[config.mk]
export PLATFORM = asap7
export DESIGN_NAME = branch_predict_unit
export DESIGN_NICKNAME = d
export VERILOG_FILES = /design/src/rtl/branch_predict_unit.sv
export SDC_FILE = /design/constraint.sdc
export NUM_CORES = 2
export LEC_CHECK = 0
export ABC_AREA = 1
export BUFFER_PORTS_ARGS = -buffer_cell BUFx2_ASAP7_75t_R
export CAP_MARGIN = 20
export CORE_UTILIZATION = 57
export CORNER = BC
export DETAILED_ROUTE_END_ITERATION = 8
export PLACE_DENSITY = 0.86
export SETUP_SLACK_MARGIN = 15.0
export SLEW_MARGIN = 20
export SYNTH_ARGS = -nofsm -noshare
export SYNTH_HDL_FRONTEND = slang
export SYNTH_SLANG_ARGS = --single-unit
[constraint.sdc]
# times in ps, capacitances in fF
create_clock -name clk -period 410 [get_ports clk]
set_input_delay 82 -clock clk [delete_from_list [all_inputs] [get_ports clk]]
set_output_delay 82 -clock clk [all_outputs]
set_load 5 [all_outputs]
[src/rtl/branch_predict_unit.sv]
// branch_predict_unit: bimodal BHT/BTB lookup at fetch, branch resolution, training and redirect at execute.
// Tables are untagged and indexed by PC[IDX+1:2]; lookups see pre-edge contents.
module branch_predict_unit #(
   parameter int XLEN      = 32,
   parameter int BHT_DEPTH = 64,
   parameter int CNT_WIDTH = 16
) (
   input  logic                 clk,
   input  logic                 rst_n,
   input  logic [XLEN-1:0]      f_pc,
   output logic                 pred_taken,
   output logic [XLEN-1:0]      pred_target,
   input  logic                 e_valid,
   input  logic [XLEN-1:0]      e_pc,
   input  logic [31:0]          e_ir,
   input  logic [XLEN-1:0]      e_rs1,
   input  logic [XLEN-1:0]      e_rs2,
   input  logic                 e_pred_taken,
   input  logic [XLEN-1:0]      e_pred_target,
   output logic [1:0]           pc_source,
   output logic [XLEN-1:0]      br_target,
   output logic                 redirect_valid,
   output logic [XLEN-1:0]      redirect_pc,
   input  logic                 cnt_clr,
   output logic [CNT_WIDTH-1:0] br_count,
   output logic [CNT_WIDTH-1:0] miss_count
);
   localparam int IDX = $clog2(BHT_DEPTH);

   logic [1:0]           ctr [BHT_DEPTH];
   logic [XLEN-1:0]      tgt [BHT_DEPTH];
   logic [BHT_DEPTH-1:0] vld;
   logic [IDX-1:0]       f_idx, e_idx;
   logic [6:0]           opcode;
   logic [2:0]           funct3;
   logic                 is_br, is_jal, is_jalr, cond, taken, mispredict;
   logic [XLEN-1:0]      imm_b, imm_j, imm_i, pc4, next_pc;
   logic [1:0]           ctr_e, ctr_nxt;
   logic                 unused_ok;

   assign f_idx       = f_pc[IDX+1:2];
   assign e_idx       = e_pc[IDX+1:2];
   assign pred_taken  = vld[f_idx] & ctr[f_idx][1];
   assign pred_target = tgt[f_idx];
   assign unused_ok   = ^{f_pc[XLEN-1:IDX+2], f_pc[1:0]};

   assign opcode  = e_ir[6:0];
   assign funct3  = e_ir[14:12];
   assign is_br   = opcode == 7'b1100011;
   assign is_jal  = opcode == 7'b1101111;
   assign is_jalr = opcode == 7'b1100111;
   assign imm_b   = {{(XLEN-13){e_ir[31]}}, e_ir[31], e_ir[7], e_ir[30:25], e_ir[11:8], 1'b0};
   assign imm_j   = {{(XLEN-21){e_ir[31]}}, e_ir[31], e_ir[19:12], e_ir[20], e_ir[30:21], 1'b0};
   assign imm_i   = {{(XLEN-12){e_ir[31]}}, e_ir[31:20]};
   assign pc4     = e_pc + XLEN'(4);

   always_comb begin
      cond = 1'b0;
      case (funct3)
         3'b000: cond = e_rs1 == e_rs2;
         3'b001: cond = e_rs1 != e_rs2;
         3'b100: cond = $signed(e_rs1) < $signed(e_rs2);
         3'b101: cond = $signed(e_rs1) >= $signed(e_rs2);
         3'b110: cond = e_rs1 < e_rs2;
         3'b111: cond = e_rs1 >= e_rs2;
         default: cond = 1'b0;
      endcase
   end

   assign taken      = (is_br & cond) | is_jal | is_jalr;
   assign br_target  = is_br ? e_pc + imm_b :
                       is_jal ? e_pc + imm_j :
                       is_jalr ? (e_rs1 + imm_i) & ~XLEN'(1) : pc4;
   // pc_source steers the fetch mux, so a not-taken branch selects PC+4
   assign pc_source  = !e_valid ? 2'b00 :
                       is_jalr ? 2'b11 :
                       is_jal ? 2'b10 :
                       (is_br & cond) ? 2'b01 : 2'b00;
   assign next_pc    = taken ? br_target : pc4;
   assign mispredict = (taken != e_pred_taken) | (taken & (e_pred_target != br_target));
   assign ctr_e      = ctr[e_idx];
   assign ctr_nxt    = taken ? (&ctr_e ? ctr_e : ctr_e + 2'd1) : (|ctr_e ? ctr_e - 2'd1 : ctr_e);

   always_ff @(posedge clk or negedge rst_n) begin
      if (!rst_n) begin
         for (int i = 0; i < BHT_DEPTH; i++) begin
            ctr[i] <= 2'b01;
            tgt[i] <= '0;
         end
         vld <= '0;
      end else if (e_valid) begin
         if (is_br) begin
            ctr[e_idx] <= ctr_nxt;
            if (taken) begin
               tgt[e_idx] <= br_target;
               vld[e_idx] <= 1'b1;
            end
         end else if (is_jal) begin
            ctr[e_idx] <= 2'b11;
            tgt[e_idx] <= br_target;
            vld[e_idx] <= 1'b1;
         end else if (!is_jalr && e_pred_taken) begin
            vld[e_idx] <= 1'b0;
         end
      end
   end

   always_ff @(posedge clk or negedge rst_n) begin
      if (!rst_n) begin
         redirect_valid <= 1'b0;
         redirect_pc    <= '0;
      end else begin
         redirect_valid <= e_valid & mispredict;
         redirect_pc    <= next_pc;
      end
   end

   always_ff @(posedge clk or negedge rst_n) begin
      if (!rst_n) begin
         br_count   <= '0;
         miss_count <= '0;
      end else if (cnt_clr) begin
         br_count   <= '0;
         miss_count <= '0;
      end else if (e_valid) begin
         if ((is_br | is_jal | is_jalr) && !(&br_count)) br_count <= br_count + CNT_WIDTH'(1);
         if (mispredict && !(&miss_count)) miss_count <= miss_count + CNT_WIDTH'(1);
      end
   end
endmodule

==> out/metrics.yaml <==
yosys:
  yosys_warnings: 1
  synthArstFlopShare_pct: 100
  synth_area_per_cell_um2: 0.134
  ys_seq_area_share_pct: 44.9
  ys_seq_elements: 2305
  synth-main-ff-cell: "DFFASRHQNx1"
  syn-cell-area_um2: 1950
  synthCells: 14500
  yosysUniqueCellTypes: 47
pwr:
  internal-power_uw: 12800
  combPwrFrac_pct: 20.4
  swShare_pct: 29.3
  power.density_nw_per_um2: 7880
  power_uw: 18100
  ir_drop_uv: 7880
  p_seq_share_pct: 38.1
  p_sw_uw: 5320
  p_leak_uw: 1.32
  clkPwrFrac_pct: 41.4
setup_path:
  critPathCaptureType: "output port"
  path_cells: "BUFx12f, INVx11, BUFx12f, BUFx12f, BUFx6f, BUFx12f, AO21x1, AO21x1, AO21x1, OA21x2, OA21x2, AO32x1, OAI21x1, BUFx3"
  path_depth: 14
  rrSetupSlack_ps: 48
  cp_common_cell: "BUFx12f"
  worst_ep_arrival_time_ps: 350
  cp.required_ps: 328
  reg2reg_depth: 17
  cp_num_buf_inv: 7
  slowest_delay_ps: 31
  slowest_stage: "AO32x1"
  critPathKind: "in2out"
  cp_top_family: "compound AO/OA/AOI/OAI gates"
  r2r-end: "miss_count[14]"
  cp_max_fo: 8
  r2r_start: "miss_count[0]"
  start_kind: "input port"
sta:
  tightest_slew_ps: 283
  layout_setup_ws_ps: -21.8
  setup_viol: 49
  fin_crit_ps: 432
  finalHoldViolations: 0
  finalCritPeriodShare_pct: 105
  slew_headroom_pct: 11.5
  skew_ps: 14.3
  drv_slew: 0
  max_freq_ghz: 2.32
  grt_setup_unrepaired: "yes"
floorplanning:
  ios: 329
  rows: 216
  die_x_um: 60.4
  die_area_um2: 3650
  core_um2: 3400
  initial_core_util_pct: 57.2
  die_h_um: 60.4
placed_design:
  port_buffers: 302
  place_congestion: 0.639
  dp_hpwl_um: 39000
  post_dp_cell_area_um2: 2170
global_route:
  track_usage_pct: 17.3
  grt_overflow: 0
  grt_pass1_vias: 135000
  grt_max_degree: 97
  grt_pass1_wl_um: 79800
run_status:
  violations: "negative setup slack"
  status: "finished with violations"
final_layout:
  layout_commonest_cell: "AO21x1"
  n_antenna_cell: 0
  fillers: 14600
  nNetsFinal: 18200
  area_delta_synth_final_pct: 18.4
  drive_above_1_share_pct: 21.3
  design_area_um2: 2300
  final_cell_mix: "AO21x1 (4211), DFFASRHQNx1 (2305), TIEHIx1 (2305)"
hold_path:
  holdCritPathClass: "in2reg"
  worstHoldStart: "cnt_clr"
  hold_end: "br_count[15]"
  holdPathStages: 3
clock_network:
  clk_pin_slew_ps: 15
  cts-buffers-inserted: 118
  cts_tree: "built"
  htreeDepth: 3
  cts_sinks: 2305
  cts_buffer_depth: 4
  insertion_delay_ps: 107
  cts_root_buffer: "BUFx16f"
routing:
  dr.pass1.iters: 6
  drc_errors: 0
  drtIter0Drc: 4808
  postRouteAntennaNets: 0
  drt-total-wl_um: 55300
  viasPerCell: 8.26
  num_vias: 154000
  avgRoutedWirePerCell_um: 2.96
flow_run:
  drv_cap: 0
==> power groups by stage <==
stage | logic, uW | clock network [uW] | registers, uW
after floorplan | 2340 | 0 | 7070
after global placement | 3310 | 0 | 7090
after detailed placement | 3330 | 0 | 7090
after CTS | 3560 | 7460 | 6920
after global routing | 3810 | 7700 | 6910
final | 3710 | 7520 | 6920
==> synth_stat cells (47+ instances only) <==
| cell type | n | share of area (%) |
|---|---|---|
| BUFx2 | 1230 | 4.6 |
| AO221x1 | 80 | 0.60 |
| XOR2x2 | 106 | 0.87 |
| AND3x1 | 392 | 1.8 |
| INVx1 | 1079 | 2.4 |
| XNOR2x2 | 76 | 0.63 |
| OAI21x1 | 371 | 2.2 |
| OA21x2 | 569 | 3.0 |
| AOI22x1 | 51 | 0.38 |
| AND2x2 | 276 | 1.2 |
| AO21x1 | 4231 | 19 |
| NAND2x1 | 648 | 2.9 |
| DFFASRHQNx1 | 2305 | 45 |
| AOI21x1 | 397 | 2.4 |
| NOR2x1 | 2327 | 10 |
| NAND3x1 | 47 | 0.39 |
| OAI22x1 | 50 | 0.37 |
==> cell families (layout without fill, tap and decap cells) <==
family	count (synthesis)	count (layout)	share of synthesized area [%]
AO/OA/AOI/OAI	5874	5874	28.8
XOR/XNOR	184	184	1.52
adder cells (fa/ha/maj)	13	13	0.0989
buffers and inverters	2349	3587	7.26
flip-flops	2305	2305	44.9
other	1	2305	0.00225
AND/OR/NAND/NOR	3793	3793	17.4
==> how the worst max path moves through the flow <==
| stage | endpoint | slack, ps | start |
|---|---|---|---|
| after floorplan | miss_count[7] | -27 | e_ir[31] |
| after global placement | miss_count[9] | -49 | e_ir[31] |
| after detailed placement | miss_count[10] | -53 | e_ir[31] |
| after CTS | br_target[31] | -13 | e_ir[21] |
| after global routing | br_target[21] | -22 | e_ir[31] |
| final | pred_target[20] | -22 | f_pc[2] |
==> routing by layer <==
layer / routed length (um) / GRT usage [%] / up-vias
M1: - / - / 52700
M2: 14100 / 39.2 / 82900
M3: 27700 / 36.2 / 17500
M4: 11600 / 5.97 / 1309
M5: 1880 / 3.45 / 52
M6: 51 / 0.0267 / 6
M7: 11 / 0.0704 / -
==> sequential cells by signal, summed over array words and instances (netlist names) <==
| register | flops |
|---|---|
| tgt | 2048 |
| redirect_pc | 32 |
| redirect_valid | 1 |
| miss_count | 16 |
| vld | 64 |
| br_count | 16 |
| ctr | 128 |
==> layout make-up <==
type / count / area [um2] / share of cell area (%)
flip-flops and latches: 2305 / 874 / 37.9
well taps: 650 / 19.0 / 0.823
inverters: 1090 / 49.4 / 2.14
multi-input cells: 9864 / 938 / 40.7
repair inverters: 1 / 0.117 / 0.00506
repair buffers: 2286 / 258 / 11.2
clock inverters: 40 / 4.46 / 0.194
tie cells: 2305 / 101 / 4.38
clock buffers: 170 / 59.4 / 2.58
==> through the flow <==
stage / setup WS (ps) / util, % / instances / setup TNS [ps] / hold slack (ps)
after floorplan: -27.3 / - / 16800 / -442 / 37.7
after global placement: -49.2 / 63.8 / 18200 / -64124 / 38.8
after detailed placement: -52.7 / 63.8 / 18200 / -64196 / 39.3
after CTS: -12.8 / 67.1 / 18600 / -116 / 0.310
after global routing: -22.4 / 67.6 / 18700 / -699 / 12.0
final: -21.8 / 67.6 / 18700 / -540 / 21.7
==> worst reg2reg max path: stages, from the launching register on <==
cell	delay (ps)
DFFASRHQNx1	56
NOR2x1	20
AND2x2	20
NAND2x1	10
NOR2x1	13
NAND2x1	12
NOR2x1	14
AND3x1	28
AND3x1	29
AND3x1	25
NAND2x1	13
NOR2x1	17
AND2x2	21
INVx1	10
AOI21x1	16
BUFx3	24
NAND2x2	8
NAND2x1	8
==> timing repair <==
item | 4_1_cts | 5_1_grt
setup buffers | 186 | 93
endpoints found under the hold margin | 35 | 0
hold buffers | 5 | 0
resized for setup | 615 | 171
pin swaps | 270 | 186
setup endpoints to repair | 62 | 61
gates cloned | 35 | 24
(Power assumes the default switching activity.)
